--- config.mk ---
export PLATFORM = ihp-sg13g2
export DESIGN_NAME = uart_fifo_ctrl
export DESIGN_NICKNAME = d
export VERILOG_FILES = /design/src/rtl/uart_fifo_ctrl.sv
export SDC_FILE = /design/constraint.sdc
export NUM_CORES = 1
export LEC_CHECK = 0
export BUFFER_PORTS_ARGS = -buffer_cell sg13g2_buf_2
export CAP_MARGIN = 5
export CORE_MARGIN = 25
export CORE_UTILIZATION = 50
export DETAILED_ROUTE_END_ITERATION = 12
export MAX_ROUTING_LAYER = Metal4
export PLACE_DENSITY = 0.79
export SETUP_SLACK_MARGIN = 0.15
export SYNTH_ARGS = -nofsm -noshare
export SYNTH_HDL_FRONTEND = slang
export SYNTH_SLANG_ARGS = --single-unit
export TNS_END_PERCENT = 20
--- constraint.sdc ---
create_clock -name clk -period 2.6 [get_ports clk]
set_clock_uncertainty 0.2 [all_clocks]
set_input_delay 0.26 -clock clk [delete_from_list [all_inputs] [get_ports clk]]
set_output_delay 0.26 -clock clk [all_outputs]
set_load 0.02 [all_outputs]
--- src/rtl/uart_fifo_ctrl.sv ---
// UART transceiver with TX/RX FIFOs, runtime baud divisor, optional parity,
// internal loopback and per-frame error pulses.
module uart_fifo_ctrl #(
  parameter int DATA_W = 8,
  parameter int DEPTH  = 16,
  parameter int DIV_W  = 16
) (
  input  logic                       clk,
  input  logic                       rst,
  input  logic [DIV_W-1:0]           baud_div,
  input  logic                       parity_en,
  input  logic                       parity_odd,
  input  logic                       loopback,
  input  logic                       tx_en,
  input  logic                       rxd,
  output logic                       txd,
  input  logic [DATA_W-1:0]          tx_data,
  input  logic                       tx_valid,
  output logic                       tx_ready,
  output logic [DATA_W-1:0]          rx_data,
  output logic                       rx_valid,
  input  logic                       rx_ready,
  output logic [$clog2(DEPTH+1)-1:0] tx_level,
  output logic [$clog2(DEPTH+1)-1:0] rx_level,
  output logic                       rx_parity_err,
  output logic                       rx_frame_err,
  output logic                       rx_overrun
);
  localparam int AW = $clog2(DEPTH);
  localparam int LW = $clog2(DEPTH+1);

  typedef enum logic [2:0] {TX_IDLE, TX_START, TX_DATA, TX_PARITY, TX_STOP} tx_state_t;
  typedef enum logic [2:0] {RX_IDLE, RX_START, RX_DATA, RX_PARITY, RX_STOP, RX_WAIT_HIGH} rx_state_t;

  function automatic logic par_of(input logic [DATA_W-1:0] d, input logic odd);
    return (^d) ^ odd;
  endfunction

  // Tick generator; the divisor is latched at each wrap.
  logic [DIV_W-1:0] div_cnt, div_lat;
  logic             tick;
  assign tick = (div_cnt == div_lat - DIV_W'(1));

  always_ff @(posedge clk or posedge rst) begin
    if (rst) begin
      div_cnt <= '0;
      div_lat <= DIV_W'(1);
    end else if (tick) begin
      div_cnt <= '0;
      div_lat <= (baud_div == '0) ? DIV_W'(1) : baud_div;
    end else begin
      div_cnt <= div_cnt + DIV_W'(1);
    end
  end

  // TX FIFO
  logic [DATA_W-1:0] tx_mem [DEPTH];
  logic [AW-1:0]     tx_wr, tx_rd;
  logic [LW-1:0]     tx_cnt;
  logic              tx_push, tx_pop, tx_can_pop;
  logic [DATA_W-1:0] tx_head;

  assign tx_ready   = (tx_cnt != LW'(DEPTH));
  assign tx_push    = tx_valid && tx_ready;
  assign tx_level   = tx_cnt;
  assign tx_head    = tx_mem[tx_rd];
  assign tx_can_pop = tx_en && (tx_cnt != '0);

  always_ff @(posedge clk) begin
    if (tx_push) tx_mem[tx_wr] <= tx_data;
  end

  always_ff @(posedge clk or posedge rst) begin
    if (rst) begin
      tx_wr  <= '0;
      tx_rd  <= '0;
      tx_cnt <= '0;
    end else begin
      if (tx_push) tx_wr <= tx_wr + AW'(1);
      if (tx_pop)  tx_rd <= tx_rd + AW'(1);
      if (tx_push && !tx_pop)      tx_cnt <= tx_cnt + LW'(1);
      else if (!tx_push && tx_pop) tx_cnt <= tx_cnt - LW'(1);
    end
  end

  // TX engine
  tx_state_t         tx_state, tx_state_n;
  logic [3:0]        tx_tcnt, tx_tcnt_n;
  logic [2:0]        tx_bit, tx_bit_n;
  logic              tx_have, tx_have_n, tx_par_en, tx_par_en_n, lb_q, lb_n;
  logic [DATA_W-1:0] tx_sh, tx_sh_n;
  logic              tx_par, tx_par_n, tx_end;

  assign tx_end = tick && (tx_tcnt == 4'd15);

  always_ff @(posedge clk or posedge rst) begin
    if (rst) begin
      tx_state  <= TX_IDLE;
      tx_tcnt   <= '0;
      tx_bit    <= '0;
      tx_have   <= 1'b0;
      tx_par_en <= 1'b0;
      lb_q      <= 1'b0;
    end else begin
      tx_state  <= tx_state_n;
      tx_tcnt   <= tx_tcnt_n;
      tx_bit    <= tx_bit_n;
      tx_have   <= tx_have_n;
      tx_par_en <= tx_par_en_n;
      lb_q      <= lb_n;
    end
  end

  always_ff @(posedge clk) begin
    tx_sh  <= tx_sh_n;
    tx_par <= tx_par_n;
  end

  always_comb begin
    tx_state_n  = tx_state;
    tx_tcnt_n   = tx_tcnt;
    tx_bit_n    = tx_bit;
    tx_have_n   = tx_have;
    tx_par_en_n = tx_par_en;
    lb_n        = lb_q;
    tx_sh_n     = tx_sh;
    tx_par_n    = tx_par;
    tx_pop      = 1'b0;
    if (tick && tx_state != TX_IDLE) tx_tcnt_n = tx_tcnt + 4'd1;
    case (tx_state)
      TX_IDLE: begin
        if (!tx_have) begin
          if (tx_can_pop) begin
            tx_pop    = 1'b1;
            tx_sh_n   = tx_head;
            tx_have_n = 1'b1;
          end
        end else if (tick) begin
          tx_state_n  = TX_START;
          tx_tcnt_n   = '0;
          tx_have_n   = 1'b0;
          tx_par_en_n = parity_en;
          tx_par_n    = par_of(tx_sh, parity_odd);
          lb_n        = loopback;
        end
      end
      TX_START: if (tx_end) begin
        tx_state_n = TX_DATA;
        tx_bit_n   = '0;
      end
      TX_DATA: if (tx_end) begin
        tx_sh_n = tx_sh >> 1;
        if (tx_bit == 3'(DATA_W-1)) tx_state_n = tx_par_en ? TX_PARITY : TX_STOP;
        else                        tx_bit_n   = tx_bit + 3'd1;
      end
      TX_PARITY: if (tx_end) tx_state_n = TX_STOP;
      TX_STOP: if (tx_end) begin
        // Chain straight into the next start bit so frames run back-to-back.
        if (tx_can_pop) begin
          tx_pop      = 1'b1;
          tx_sh_n     = tx_head;
          tx_state_n  = TX_START;
          tx_par_en_n = parity_en;
          tx_par_n    = par_of(tx_head, parity_odd);
          lb_n        = loopback;
        end else begin
          tx_state_n = TX_IDLE;
        end
      end
      default: tx_state_n = TX_IDLE;
    endcase
  end

  always_comb begin
    case (tx_state)
      TX_START:  txd = 1'b0;
      TX_DATA:   txd = tx_sh[0];
      TX_PARITY: txd = tx_par;
      default:   txd = 1'b1;
    endcase
  end

  // RX line select and synchroniser (p2 holds the previous sample for edge detect)
  logic rx_src, rx_sync_p0, rx_sync_p1, rx_sync_p2;
  assign rx_src = ((tx_state != TX_IDLE) ? lb_q : loopback) ? txd : rxd;

  always_ff @(posedge clk or posedge rst) begin
    if (rst) begin
      rx_sync_p0 <= 1'b1;
      rx_sync_p1 <= 1'b1;
      rx_sync_p2 <= 1'b1;
    end else begin
      rx_sync_p0 <= rx_src;
      rx_sync_p1 <= rx_sync_p0;
      rx_sync_p2 <= rx_sync_p1;
    end
  end

  // RX FIFO
  logic [DATA_W-1:0] rx_mem [DEPTH];
  logic [AW-1:0]     rx_wr, rx_rd;
  logic [LW-1:0]     rx_cnt;
  logic              rx_push, rx_pop, rx_full;
  logic [DATA_W-1:0] rx_sh, rx_sh_n;

  assign rx_valid = (rx_cnt != '0);
  assign rx_pop   = rx_valid && rx_ready;
  assign rx_full  = (rx_cnt == LW'(DEPTH)) && !rx_pop;
  assign rx_level = rx_cnt;
  assign rx_data  = rx_valid ? rx_mem[rx_rd] : '0;

  always_ff @(posedge clk) begin
    if (rx_push) rx_mem[rx_wr] <= rx_sh;
  end

  always_ff @(posedge clk or posedge rst) begin
    if (rst) begin
      rx_wr  <= '0;
      rx_rd  <= '0;
      rx_cnt <= '0;
    end else begin
      if (rx_push) rx_wr <= rx_wr + AW'(1);
      if (rx_pop)  rx_rd <= rx_rd + AW'(1);
      if (rx_push && !rx_pop)      rx_cnt <= rx_cnt + LW'(1);
      else if (!rx_push && rx_pop) rx_cnt <= rx_cnt - LW'(1);
    end
  end

  // RX engine
  rx_state_t  rx_state, rx_state_n;
  logic [3:0] rx_tcnt, rx_tcnt_n;
  logic [2:0] rx_bit, rx_bit_n;
  logic       rx_par_en, rx_par_en_n, rx_odd, rx_odd_n, rx_pbit, rx_pbit_n;
  logic       rx_line, rx_fall, rx_mid, rx_end;

  assign rx_line = rx_sync_p1;
  assign rx_fall = rx_sync_p2 && !rx_sync_p1;
  assign rx_mid  = tick && (rx_tcnt == 4'd8);
  assign rx_end  = tick && (rx_tcnt == 4'd15);

  always_ff @(posedge clk or posedge rst) begin
    if (rst) begin
      rx_state  <= RX_IDLE;
      rx_tcnt   <= '0;
      rx_bit    <= '0;
      rx_par_en <= 1'b0;
      rx_odd    <= 1'b0;
    end else begin
      rx_state  <= rx_state_n;
      rx_tcnt   <= rx_tcnt_n;
      rx_bit    <= rx_bit_n;
      rx_par_en <= rx_par_en_n;
      rx_odd    <= rx_odd_n;
    end
  end

  always_ff @(posedge clk) begin
    rx_sh   <= rx_sh_n;
    rx_pbit <= rx_pbit_n;
  end

  always_comb begin
    rx_state_n    = rx_state;
    rx_tcnt_n     = rx_tcnt;
    rx_bit_n      = rx_bit;
    rx_par_en_n   = rx_par_en;
    rx_odd_n      = rx_odd;
    rx_sh_n       = rx_sh;
    rx_pbit_n     = rx_pbit;
    rx_push       = 1'b0;
    rx_parity_err = 1'b0;
    rx_frame_err  = 1'b0;
    rx_overrun    = 1'b0;
    if (tick && rx_state != RX_IDLE && rx_state != RX_WAIT_HIGH) rx_tcnt_n = rx_tcnt + 4'd1;
    case (rx_state)
      RX_IDLE: if (rx_fall) begin
        rx_state_n  = RX_START;
        rx_tcnt_n   = '0;
        rx_par_en_n = parity_en;
        rx_odd_n    = parity_odd;
      end
      RX_START: begin
        if (rx_mid && rx_line) rx_state_n = RX_IDLE;
        else if (rx_end) begin
          rx_state_n = RX_DATA;
          rx_bit_n   = '0;
        end
      end
      RX_DATA: begin
        if (rx_mid) rx_sh_n = {rx_line, rx_sh[DATA_W-1:1]};
        if (rx_end) begin
          if (rx_bit == 3'(DATA_W-1)) rx_state_n = rx_par_en ? RX_PARITY : RX_STOP;
          else                        rx_bit_n   = rx_bit + 3'd1;
        end
      end
      RX_PARITY: begin
        if (rx_mid) rx_pbit_n = rx_line;
        if (rx_end) rx_state_n = RX_STOP;
      end
      RX_STOP: if (rx_mid) begin
        // Leaving at mid-stop lets the next start edge be caught without slip.
        rx_state_n = RX_IDLE;
        if (!rx_line) begin
          rx_frame_err = 1'b1;
          rx_state_n   = RX_WAIT_HIGH;
        end else if (rx_par_en && (rx_pbit != par_of(rx_sh, rx_odd))) rx_parity_err = 1'b1;
        else if (rx_full) rx_overrun = 1'b1;
        else              rx_push    = 1'b1;
      end
      RX_WAIT_HIGH: if (rx_line) rx_state_n = RX_IDLE;
      default: rx_state_n = RX_IDLE;
    endcase
  end
endmodule

# Word-level counts from Yosys, hierarchy flattened
# Memory sizes are Yosys's and may differ from the RTL's.
# Index checks and enable logic that the tools add are counted.
# W data, S select, Z words.
[op_classes]
addsub = 14
eq_ne = 39
muxes = 94
bitwise_logic = 3
reduce_logical = 47
[op_table]
columns = ["op", "count"]
rows = [
  ["$mux W3", 25],
  ["$mux W1", 41],
  ["$mux W8", 5],
  ["$ne A2 B2 Y1 const B", 19],
  ["$mux W16", 2],
  ["$mux W4", 7],
  ["$add A4 B1 Y4 const B", 6],
  ["$pmux W8 S3", 1],
  ["$reduce_xor A8 Y1", 3],
  ["$mux W5", 4],
  ["$pmux W3 S6", 1],
  ["$logic_and A1 B1 Y1", 17],
  ["$add A16 B1 Y16 const B", 1],
  ["$eq A16 B16 Y1", 1],
  ["$logic_not A16 Y1", 1],
  ["$sub A16 B1 Y16 const B", 1],
  ["$eq A3 B3 Y1 const B", 5],
  ["$pmux W3 S5", 1],
  ["$reduce_and A7 Y1", 2],
  ["$eq A3 B2 Y1 const B", 4],
  ["$eq A4 B4 Y1 const B", 3],
  ["$pmux W3 S2", 2],
  ["$add A5 B1 Y5 const B", 2],
  ["$reduce_and A5 Y1", 2],
  ["17 further kinds", 41],
]
[totals]
ff_bits = 104
ram_bits = 256
in_bits = 33
out_inout_bits = 24
word_cells = 225
memories = 2
[mem_list]
columns = ["memory", "depth", "word_bits", "read_ports", "rd_clocked_by_memory_dff", "wr", "line_no", "text"]
rows = [
  ["rx_mem", 16, 8, 1, 0, 1, "200", "logic [DATA_W-1:0] rx_mem [DEPTH];"],
  ["tx_mem", 16, 8, 1, 0, 1, "57", "logic [DATA_W-1:0] tx_mem [DEPTH];"],
]

# Logic depth before layout (Yosys ltp)
# Gate-level depths: netlist (run 1).
[depth]
word_depth = 13
ltp_mapped = 16
depth_no_buf = 9

# Least setup slack after synthesis (run 1)
# OpenSTA, ideal clock, no wires.
[synth_timing]
path_kind = "register -> register"
from = "reg div_lat[0]"
to = "mem rx_mem[4][0]"
setup_time_ns = 0.118
t_arrival_ns = 1.904
required_ns = 2.282
slack_ns = 0.378
path_stages_with_launch = 16
n_path_buf = 6
synth_period_minus_slack_ns = 2.222
cell_sequence = "dfrbpq_1 buf_8 nor2b_2 buf_8 nand4_1 buf_4 or3_1 a221oi_1 and4_2 and4_1 buf_8 nand3b_1 buf_4 or3_1 buf_8 mux2_1"
[synth_via]
elab_chain_len = 7
[synth_rtl]
columns = ["element", "line_no", "text"]
rows = [
  ["start: declaration", "40", "logic [DIV_W-1:0] div_cnt, div_lat;"],
  ["start signal: assignment", "50", "div_lat <= (baud_div == '0) ? DIV_W'(1) : baud_div;"],
  ["$sub A16 B1 Y16", "42", "assign tick = (div_cnt == div_lat - DIV_W'(1));"],
  ["$eq A16 B16 Y1", "42", ""],
  ["$logic_and A1 B1 Y1", "238", "assign rx_mid = tick && (rx_tcnt == 4'd8);"],
  ["$mux W1", "300", "RX_STOP: if (rx_mid) begin"],
  ["$mux W1", "275", "case (rx_state)"],
  ["$mux W1", "213", "if (rx_push) rx_mem[rx_wr] <= rx_sh;"],
  ["$mux W1 (not written as such)", "213", ""],
  ["end: declaration", "200", ""],
]
# No other way between the ends.

# Worst setup path after layout (run 1)
[layout_timing]
from = "reg div_lat[0]"
to = "reg tx_cnt[3], in the netlist tx_level[3]"
[layout_via]
elab_chain_len = 8
elab_cells_between_ends = 10
classes_between = "add/sub (1); eq/ne (1); mux (3); reduce/logical (5)"
[layout_rtl]
columns = ["element", "line_no", "text"]
rows = [
  ["$sub A16 B1 Y16 *", "42", ""],
  ["$eq A16 B16 Y1 *", "42", ""],
  ["$logic_and A1 B1 Y1 *", "94", "assign tx_end = tick && (tx_tcnt == 4'd15);"],
  ["$mux W1 *", "157", "TX_STOP: if (tx_end) begin"],
  ["$pmux W1 S2 *", "130", "case (tx_state)"],
  ["$logic_not A1 Y1", "81", "if (tx_push && !tx_pop) tx_cnt <= tx_cnt + LW'(1);"],
  ["$logic_and A1 B1 Y1", "81", ""],
  ["$mux W5 or $reduce_bool A2 Y1 (tied branches)", "n/a", ""],
  ["end signal: assignment", "81", ""],
  ["end signal: assignment", "82", "else if (!tx_push && tx_pop) tx_cnt <= tx_cnt - LW'(1);"],
  ["end: declaration", "59", "logic [LW-1:0] tx_cnt;"],
]
# Every way passes the cells marked *; elsewhere a longest branch is shown, timed or not.
# A chain may end at the register's enable or synchronous reset.

==> impl_metrics.csv, run 1 <==
group,metric,value,unit
clocking,clkTransAtPathRegs,0.03,ns
placed_design,gp_congestion,0.5958,
global_routing,grt_pass1_wl,83630,um
route,drc_errors,0,
critical_path,path_class,"reg2reg",
synth,synthSimpleGateAreaFrac,0.09549,
global_routing,grt_pass1_vias,12150,
power_and_ir_drop,power_density,478.1,nW/um^2
sta,period_minus_slack,2.461,ns
global_routing,grt_usage,0.1008,
clocking,tritoncts,"built",
run,cap_violations,0,
power_and_ir_drop,intPower,14.45,mW
synth,ys_seq_elements,360,
die,initial_core_util,0.5089,
critical_path,cpPeakStageDelay,0.24,ns
critical_path,cp.arrival,2.46,ns
power_and_ir_drop,ir_drop,10610,uV
synth,synthXorXnorAreaFrac,0.03201,
critical_path,crit_path_top_delay_cell,"o21ai_1",
placed_design,place_hpwl,38430,um
sta,fin_crit_sh,0.9464,
clocking,clockBufferDepth,3,
route,wirelength,53160,um
worst_hold_path,hold_path_class,"reg2reg",
route,dr_total_vias,11420,
synth,yosysSeqAreaShare,0.5328,
route,wl_metal4,991,um
synth,synth_top_cell_by_area,"dfrbpq_1",
synth,yosys.cell_types.count,37,
route,dr_wl_metal3,22860,um
synth,synth.top_cell.area_share,0.5328,
power_and_ir_drop,p_seq_frac,0.533,
power_and_ir_drop,leakage,1966,nW
sta,worst_pin_slew,0.8850,ns
status,status,"finished, final reports clean",
global_routing,overflow,0,
clocking,clock-root-buffer,"buf_8",
placed_design,pre_cts_ws,0.05992,ns
sta,finalHoldViolCount,0,
synth,synthTopCellsByArea,"dfrbpq_1 (53%), mux2_1 (16%), mux4_1 (7.9%)",
clocking,htreeDepth,3,
die,rows,67,
synth,synth.most_common_cell,"dfrbpq_1",
clocking,clock_sinks,360,
critical_path,path_cells,"nor2b_2 > nand4_1 > buf_2 > nor4_2 > mux2_1 > nand4_1 > buf_1 > buf_1 > buf_1 > buf_2 > nor3_2 > o21ai_1 > buf_4 > mux2_1 > xor2_1",
critical_path,cp-start-kind,"register",
die,die_x,307.3,um
synth,yosysWarningCount,1,
placed_design,post_dp_cell_area,34610,sq um
synth,synth.area.mux_share,0.2444,
route,metal2_length,29310,um
power_and_ir_drop,power_frac_comb,0.218,
synth,synth-compound-area-share,0.03096,
clocking,clk_latency,0.33,ns
layout,antenna_cells_inserted,0,
route,wl_per_cell,28.74,um
route,drtIter0Drc,658,
synth,post_synth_most_frequent_cells,"dfrbpq_1 (360), mux2_1 (301), buf_1 (120)",
layout,finish.instance_area,37820,sq um
die,core,65040,sq um
sta,max_freq,406.4,MHz
die,die-area,94430,sq um
sta,rsz0062_at_grt,"yes",
die,num_tap_cells,0,
placed_design,port-buffer-count,56,
route,viasPerCell,6.172,
synth,postSynthCellCount,1470,
layout,final_util,0.5815,
power_and_ir_drop,fin_total_pwr,18.08,mW
synth,synth_comb_area_leader,"multiplexers",
global_routing,antenna_found_initial,0,
global_routing,grt_max_degree,9,
layout,drive_above_1_share,0.09838,
power_and_ir_drop,p_switching,3.631,mW
power_and_ir_drop,clkPwrFrac,0.249,
sta,drv_fanout,0,
synth,syn_area,33100,sq um
layout,layout.nets,1882,
critical_path,cp_max_fo,8,
synth,synth_flop_cell,"dfrbpq_1",
sta,setup_ws,0.1394,ns
synth,syn_area_per_cell,22.52,sq um
die,dieHeight,307.3,um
critical_path,worstSetupEndpointType,"register",
layout,syn_to_final_growth,14.26,%
sta,setup_viol,0,
critical_path,cp_common_cell,"buf_1",
sta,finalSetupTns,0,ns
route,ant_nets,0,
sta,slew_headroom,0.6470,
clocking,cts_buffers,54,
sta,report.final.slew_viol_count,0,
route,drtPass1Iterations,5,
critical_path,cp.required,2.60,ns
power_and_ir_drop,netSwitchingFraction,0.2008,
die,boundaryPins,57,
worst paths after layout:
path / start / end / slack, ns / depth (start not counted)
max: div_lat[0] / tx_level[3] / 0.14 / 15
min: rx_sync_p0 / rx_line / 0.004 / 0
max reg2reg: div_lat[0] / tx_level[3] / 0.14 / 15
min reg2reg: rx_sync_p0 / rx_line / 0.004 / 0
max in group asynchronous: rst / tx_wr[3] / 1.47 / 5
min in group asynchronous: rst / div_lat[7] / 0.13 / 2
metal layers:
metal   share of wire  global-route usage
Metal4          0.019           0.0007720
Metal3           0.43              0.1137
Metal2           0.55              0.1845
Metal5              0                   -
worst max-delay path, delay by kind of cell (launching register included):
| family | cells | cell delay, ns |
|---|---|---|
| buffers and inverters | 6 | 0.67 |
| and+or+nand+nor | 5 | 0.55 |
| muxes | 2 | 0.39 |
| AOI/OAI and AO/OA | 1 | 0.24 |
| DFF | 1 | 0.19 |
| xor gates and xnor gates | 1 | 0.09 |
power by group through the flow:
stage | Sequential [mW] | Combinational (mW) | Clock, mW
after floorplan | 9.46 | 3.29 | 0
after global placement | 9.65 | 3.77 | 0
after detailed placement | 9.70 | 3.88 | 0
after CTS | 9.64 | 3.93 | 4.54
after global routing | 9.73 | 4.21 | 4.74
final | 9.63 | 3.94 | 4.51
metrics by stage:
step / hold slack [ns] / std cells
global route: 0.01507 / 1850
detailed placement: -0.008855 / 1739
floorplan: -0.01642 / 1743
CTS: 0.005702 / 1834
finish: 0.004336 / 1850
global placement: -0.008080 / 1739
registers in the layout, summed over array words and instances, names as in the netlist, 5 cells and up:
name      count
div_cnt      16
div_lat      16
rx_level      5
rx_mem      128
rx_sh         8
tx_level      5
tx_mem      128
tx_sh         8
area by class of cell:
cell class                      instances  area [sq um]
Fill cell                            3147         27220
Tie cell                              274          1989
Multi-Input combinational cell        897         13420
Timing Repair Buffer                  236          2234
Sequential cell                       360         17650
Clock buffer                           57          2390
Inverter                               26         141.5
layout by cell type, fill, tap and decap left out, types with 30 or more instances in the layout:
| cell type | synthesis | final |
|---|---|---|
| o21ai_1 | 50 | 50 |
| xnor2_1 | 43 | 43 |
| mux4_1 | 69 | 69 |
| buf_2 | 22 | 77 |
| nand2_1 | 55 | 55 |
| tiehi | 1 | 274 |
| xor2_1 | 30 | 30 |
| mux2_1 | 301 | 301 |
| buf_1 | 120 | 119 |
| buf_16 | 2 | 48 |
| nand3_1 | 34 | 34 |
| dfrbpq_1 | 360 | 353 |
| nor2_1 | 73 | 72 |
what timing repair did:
item                                    in CTS  in global routing
endpoints found under the setup margin     114                166
pin swaps                                   11                 12
hold buffers                                25                  0
hold endpoints to repair                    35                  0
resized for setup                           10                 25
setup buffers                               13                 16
cells by family (layout without fill, tap and decap cells):
kind of cell    count (synthesis)  after routing
buf+inv                       212            319
compound gates                104            104
mux                           370            370
flops                         360            360
simple gates                  350            350
other cells                     1            274
xor+xnor                       73             73
Power figures use the tool's default switching activity.
==> run 2, diff against run 1 <==
CORE_UTILIZATION = 60   (was 50)
PLACE_DENSITY = 0.91   (was 0.79)
==> impl_metrics.csv, run 2 (same netlist as run 1, synthesis figures left out) <==
group,metric,value,unit
sta,rsz0062_at_grt,"yes",
power_and_ir_drop,fin_total_pwr,18.14,mW
run,cap_violations,0,
critical_path,cp.arrival,2.15,ns
die,core,54010,sq um
die,die_x,284.9,um
critical_path,timing.rr.start,"div_lat[7]",
critical_path,worstSetupEndpointType,"output pin",
sta,finalHoldViolCount,0,
status,status,"finished, violations left",
route,drc_errors,0,
critical_path,cp.required,2.14,ns
clocking,tritoncts,"built",
power_and_ir_drop,power_density,475.9,nW/um^2
placed_design,place_hpwl,39630,um
power_and_ir_drop,leakage,1322,nW
layout,top_regs,"rx_mem (128), tx_mem (128)",
sta,fin_crit_sh,1.004,
die,rows,61,
placed_design,gp_congestion,0.5975,
layout,drive_above_1_share,0.1082,
sta,max_freq,383.1,MHz
clocking,clock-root-buffer,"buf_8",
layout,layout.nets,1889,
critical_path,ff2ff_path_depth,11,
critical_path,crit_path_top_delay_cell,"nand4_1",
power_and_ir_drop,netSwitchingFraction,0.2032,
sta,worst_pin_slew,0.8276,ns
layout,syn_to_final_growth,15.13,%
route,metal2_length,32750,um
layout,fill_cells,1999,
clocking,clock_sinks,360,
route,ant_nets,0,
route,dr_wl_metal3,23380,um
critical_path,cp-endpoint,"rx_frame_err",
power_and_ir_drop,power_frac_comb,0.217,
global_routing,overflow,0,
clocking,clockBufferDepth,3,
route,wl_metal4,3546,um
critical_path,path_buf_inv,3,
critical_path,r2r_slack,0.09,ns
critical_path,path_cells,"buf_1 > or2_1 > nor2_1 > nand4_1 > nand3_1 > nand4_1 > nor2_2 > nand3_1 > buf_2 > nor3_2 > buf_2",
layout,layout.cells.non_filler,1857,
clocking,cts_buffers,54,
power_and_ir_drop,ir_drop,4487,uV
die,num_tap_cells,0,
die,initial_core_util,0.6128,
critical_path,cpPeakStageDelay,0.20,ns
critical_path,cp-start-kind,"register",
sta,report.final.slew_viol_count,0,
layout,final_cell_mix,"dfrbpq_1 (354), mux2_1 (301), tiehi (274)",
route,drtIter0Drc,788,
route,wl_per_cell,32.13,um
power_and_ir_drop,p_seq_frac,0.533,
clocking,clk_latency,0.32,ns
sta,period_minus_slack,2.611,ns
route,drtPass1Iterations,5,
placed_design,placedCellCount,1733,
global_routing,grt_pass1_wl,89960,um
die,dieHeight,284.9,um
worst_hold_path,hold_path_class,"in2reg",
critical_path,worst-path-stages,11,
critical_path,path_class,"reg2out",
route,wirelength,59670,um
sta,slew_headroom,0.6699,
power_and_ir_drop,clkPwrFrac,0.249,
clocking,htreeDepth,3,
critical_path,critPathTopFamily,"simple AND/OR/NAND/NOR gates",
critical_path,worstReg2RegEnd,"rx_mem[2][6]",
global_routing,grt_pass1_vias,12450,
layout,antenna_cells_inserted,0,
global_routing,grt_max_degree,9,
die,die-area,81150,sq um
route,dr_total_vias,12230,
critical_path,crit_start,"div_lat[2]",
sta,setup_viol,1,
sta,setup_ws,-0.01061,ns
power_and_ir_drop,intPower,14.45,mW
global_routing,grt_usage,0.1273,
status,violations,"negative setup slack",
placed_design,port-buffer-count,56,
clocking,clkTransAtPathRegs,0.03,ns
critical_path,cp_max_fo,6,
sta,finalSetupTns,-0.01061,ns
sta,drv_fanout,0,
layout,layout_commonest_cell,"dfrbpq_1",
global_routing,antenna_found_initial,0,
power_and_ir_drop,p_switching,3.686,mW
die,boundaryPins,57,
route,viasPerCell,6.585,
==> run 2: metrics by stage <==
| stage | utilization | area (sq um) | hold slack (ns) | worst slack [ns] |
|---|---|---|---|---|
| after global routing | 0.7056 | 38110 | 0.04754 | -0.1481 |
| after CTS | 0.6964 | 37610 | 0.01637 | 0.09244 |
| after global placement | 0.6394 | 34530 | -0.01253 | 0.08135 |
| final | 0.7056 | 38110 | 0.05263 | -0.01061 |
| after detailed placement | 0.6394 | 34530 | -0.01578 | 0.01484 |
| after floorplan | - | 35080 | -0.01642 | 0.3779 |
==> run 2: power groups by stage <==
stage | Combinational, mW | Sequential (mW) | Clock [mW]
finish | 3.94 | 9.67 | 4.52
global route | 4.20 | 9.77 | 4.71
CTS | 3.89 | 9.67 | 4.51
detailed placement | 3.83 | 9.72 | 0
global placement | 3.71 | 9.66 | 0
floorplan | 3.29 | 9.46 | 0
==> run 2: final cells by class <==
class	count	area, sq um	share of cell area
repair buffers	243	2506	0.06575
inverters	26	141.5	0.003714
tie cells	274	1989	0.05218
flip-flops and latches	360	17650	0.4631
multi-input cells	897	13440	0.3526
clock buffers	57	2390	0.06270
==> run 2: timing repair <==
item | in CTS | in global routing
setup endpoints to repair | 150 | 190
gates resized for setup | 11 | 63
hold buffers | 29 | 0
pin swaps | 10 | 23
setup buffers | 20 | 18
endpoints found under the hold margin | 37 | 0
==> run 2: worst min path at each step <==
stage	slack, ns	start	cells past startpoint	end
after detailed placement	-0.02	rx_sync_p0	0	rx_line
after floorplan	-0.02	rx_sync_p0	0	rx_line
after global routing	0.05	rx_ready	4	rx_level[4]
after CTS	0.02	rx_ready	4	rx_level[4]
final	0.05	rx_ready	4	rx_level[4]
after global placement	-0.01	rx_sync_p0	0	rx_line
==> run 2: metal layers <==
metal	vias up	part of all wire	GRT usage
Metal2	5749	0.55	0.2438
Metal5	-	0	-
Metal1	5984	-	-
Metal4	0	0.059	0.006116
Metal3	496	0.39	0.1310
==> run 2: tightest hold or removal path, stage by stage <==
cell and delay (ns):
buf_2 0.07, nand3_1 0.08, nand3_1 0.06, o21ai_1 0.05
==> run 3, diff against run 2 <==
PLACE_DENSITY = unset   (was 0.91)
PLACE_DENSITY_LB_ADDON = 0.2   (was unset)
==> impl_metrics.csv, run 3 (same netlist as run 1, synthesis figures left out) <==
group,metric,value,unit
sta,finalHoldViolCount,0,
power_and_ir_drop,leakage,1283,nW
global_routing,grt_max_degree,9,
layout,syn_to_final_growth,15.02,%
power_and_ir_drop,p_switching,3.515,mW
global_routing,grt_usage,0.1163,
sta,period_minus_slack,2.566,ns
clocking,clkTransAtPathRegs,0.03,ns
die,initial_core_util,0.6128,
global_routing,antenna_found_initial,0,
sta,setup_viol,0,
sta,fin_crit_sh,0.9868,
route,drtPass1Iterations,4,
layout,layout_commonest_cell,"dfrbpq_1",
layout,fill_cells,2206,
clocking,clock-root-buffer,"buf_8",
critical_path,cpPeakStageDelay,0.25,ns
die,core,54010,sq um
critical_path,cp_max_fo,4,
global_routing,use_metal3,0.1269,
clocking,cts_buffers,54,
placed_design,placedCellCount,1737,
global_routing,grt_pass1_vias,12300,
die,dieHeight,284.9,um
power_and_ir_drop,netSwitchingFraction,0.1955,
layout,multi_input_area,13450,sq um
global_routing,grt-busiest-layer,"Metal2",
critical_path,path_class,"reg2reg",
power_and_ir_drop,intPower,14.47,mW
route,drtIter0Drc,528,
clocking,clock_sinks,360,
route,drc_errors,0,
placed_design,port-buffer-count,56,
critical_path,path_cells,"nor3_2 > nand4_1 > buf_1 > or3_1 > a221oi_1 > and4_2 > nand4_1 > buf_2 > buf_1 > buf_1 > buf_1 > buf_1 > buf_1 > buf_1 > buf_1 > or2_1 > o21ai_1 > xor2_1",
worst_hold_path,hold_path_class,"in2reg",
global_routing,grtUsagemetal4,0.0008435,
layout,seq_area,17640,sq um
sta,max_freq,389.8,MHz
global_routing,use_metal2,0.2182,
sta,rsz0062_at_grt,"yes",
power_and_ir_drop,p_seq_frac,0.536,
critical_path,cp.arrival,2.56,ns
route,dr_total_vias,11390,
sta,slew_headroom,0.6733,
die,die-area,81150,sq um
clocking,clockBufferDepth,3,
power_and_ir_drop,ir_drop,6347,uV
sta,report.final.slew_viol_count,0,
power_and_ir_drop,clkPwrFrac,0.248,
die,die_x,284.9,um
clocking,tritoncts,"built",
global_routing,grt_pass1_wl,83310,um
run,cap_violations,0,
layout,final_cell_mix,"dfrbpq_1 (357), mux2_1 (301), tiehi (274)",
status,status,"finished, final reports clean",
placed_design,gp_congestion,0.5945,
die,num_tap_cells,0,
critical_path,crit_path_top_delay_cell,"and4_2",
layout,top_regs,"rx_mem (128), tx_mem (128)",
power_and_ir_drop,power_density,472.3,nW/um^2
route,ant_nets,0,
placed_design,place_hpwl,38510,um
critical_path,worstSetupEndpointType,"register",
layout,layout.nets,1892,
layout,layout.cells.non_filler,1860,
route,wl_per_cell,28.01,um
worst_hold_path,min_from,"tx_valid",
clocking,htreeDepth,3,
clocking,clk_latency,0.32,ns
layout,antenna_cells_inserted,0,
critical_path,timing.rr.start,"div_lat[7]",
critical_path,cp_common_cell,"buf_1",
layout,drive_above_1_share,0.1005,
power_and_ir_drop,power_frac_comb,0.216,
route,viasPerCell,6.123,
die,boundaryPins,57,
route,wirelength,52100,um
sta,hold_slack,0.04425,ns
sta,worst_pin_slew,0.8192,ns
die,rows,61,
critical_path,cp-start-kind,"register",
critical_path,crit_start,"div_lat[7]",
global_routing,overflow,0,
critical_path,cp.required,2.59,ns
sta,drv_fanout,0,
layout,final_util,0.7049,
critical_path,r2r_slack,0.03,ns
==> run 3: cell count changes in the layout (fill, tap and decap cells not counted), sizes merged <==
cell	change
dlygate4sd3	-1
buf	+4
==> run 3: critical path: cells and delay by family, from the launching register on <==
family          cells  cell delay, ns
compound gates      2            0.31
xor+xnor            1            0.12
buf+inv             9            0.67
flops               1            0.19
simple gates        6            0.95
==> run 3: area by class of cell <==
type,instances,area share
sequential,360,0.4634
multi-input combinational,897,0.3532
tie,274,0.05223
inverter,26,0.003717
clock buffer,57,0.06276
timing repair buffer,246,0.06472
==> run 3: metal layers <==
metal	vias to the layer above	share of wire	wire length, um
Metal5	-	0	0
Metal4	0	0.016	854
Metal3	183	0.41	21520
Metal2	5206	0.57	29730
Metal1	5999	-	-
==> run 3: final timing paths <==
kind                          endpoint  cells after the start
min in group asynchronous   rx_tcnt[3]                      2
hold reg to reg             rx_sync_p2                      0
setup reg to reg           rx_level[0]                     18
hold / removal             tx_level[1]                      4
setup / recovery           rx_level[0]                     18
max in group asynchronous     rx_rd[1]                      5
==> run 3: power by group through the flow <==
stage / clock network [mW] / logic (mW) / registers (mW)
after global routing: 4.70 / 4.19 / 9.74
after global placement: 0 / 3.78 / 9.67
after floorplan: 0 / 3.29 / 9.46
after CTS: 4.51 / 3.89 / 9.64
after detailed placement: 0 / 3.84 / 9.70
final: 4.46 / 3.89 / 9.63
==> run 3: metrics by stage <==
step | setup TNS, ns | worst slack [ns] | total power, mW | instance area, sq um
finish | 0 | 0.03430 | 17.98 | 38070
global route | -0.6253 | -0.1244 | 18.63 | 38070
CTS | 0 | 0.1416 | 18.04 | 37630
detailed placement | 0 | 0.06028 | 13.55 | 34570
global placement | 0 | 0.1498 | 13.45 | 34570
floorplan | 0 | 0.3779 | 12.74 | 35080
==> run 3: repair_timing <==
action                     in CTS  in global routing
resized for setup              17                 49
pin swaps                      10                 27
gates cloned                    0                  0
hold endpoints to repair       36                  0
setup endpoints to repair      98                176
setup buffers                  17                 21
hold buffers                   28                  0
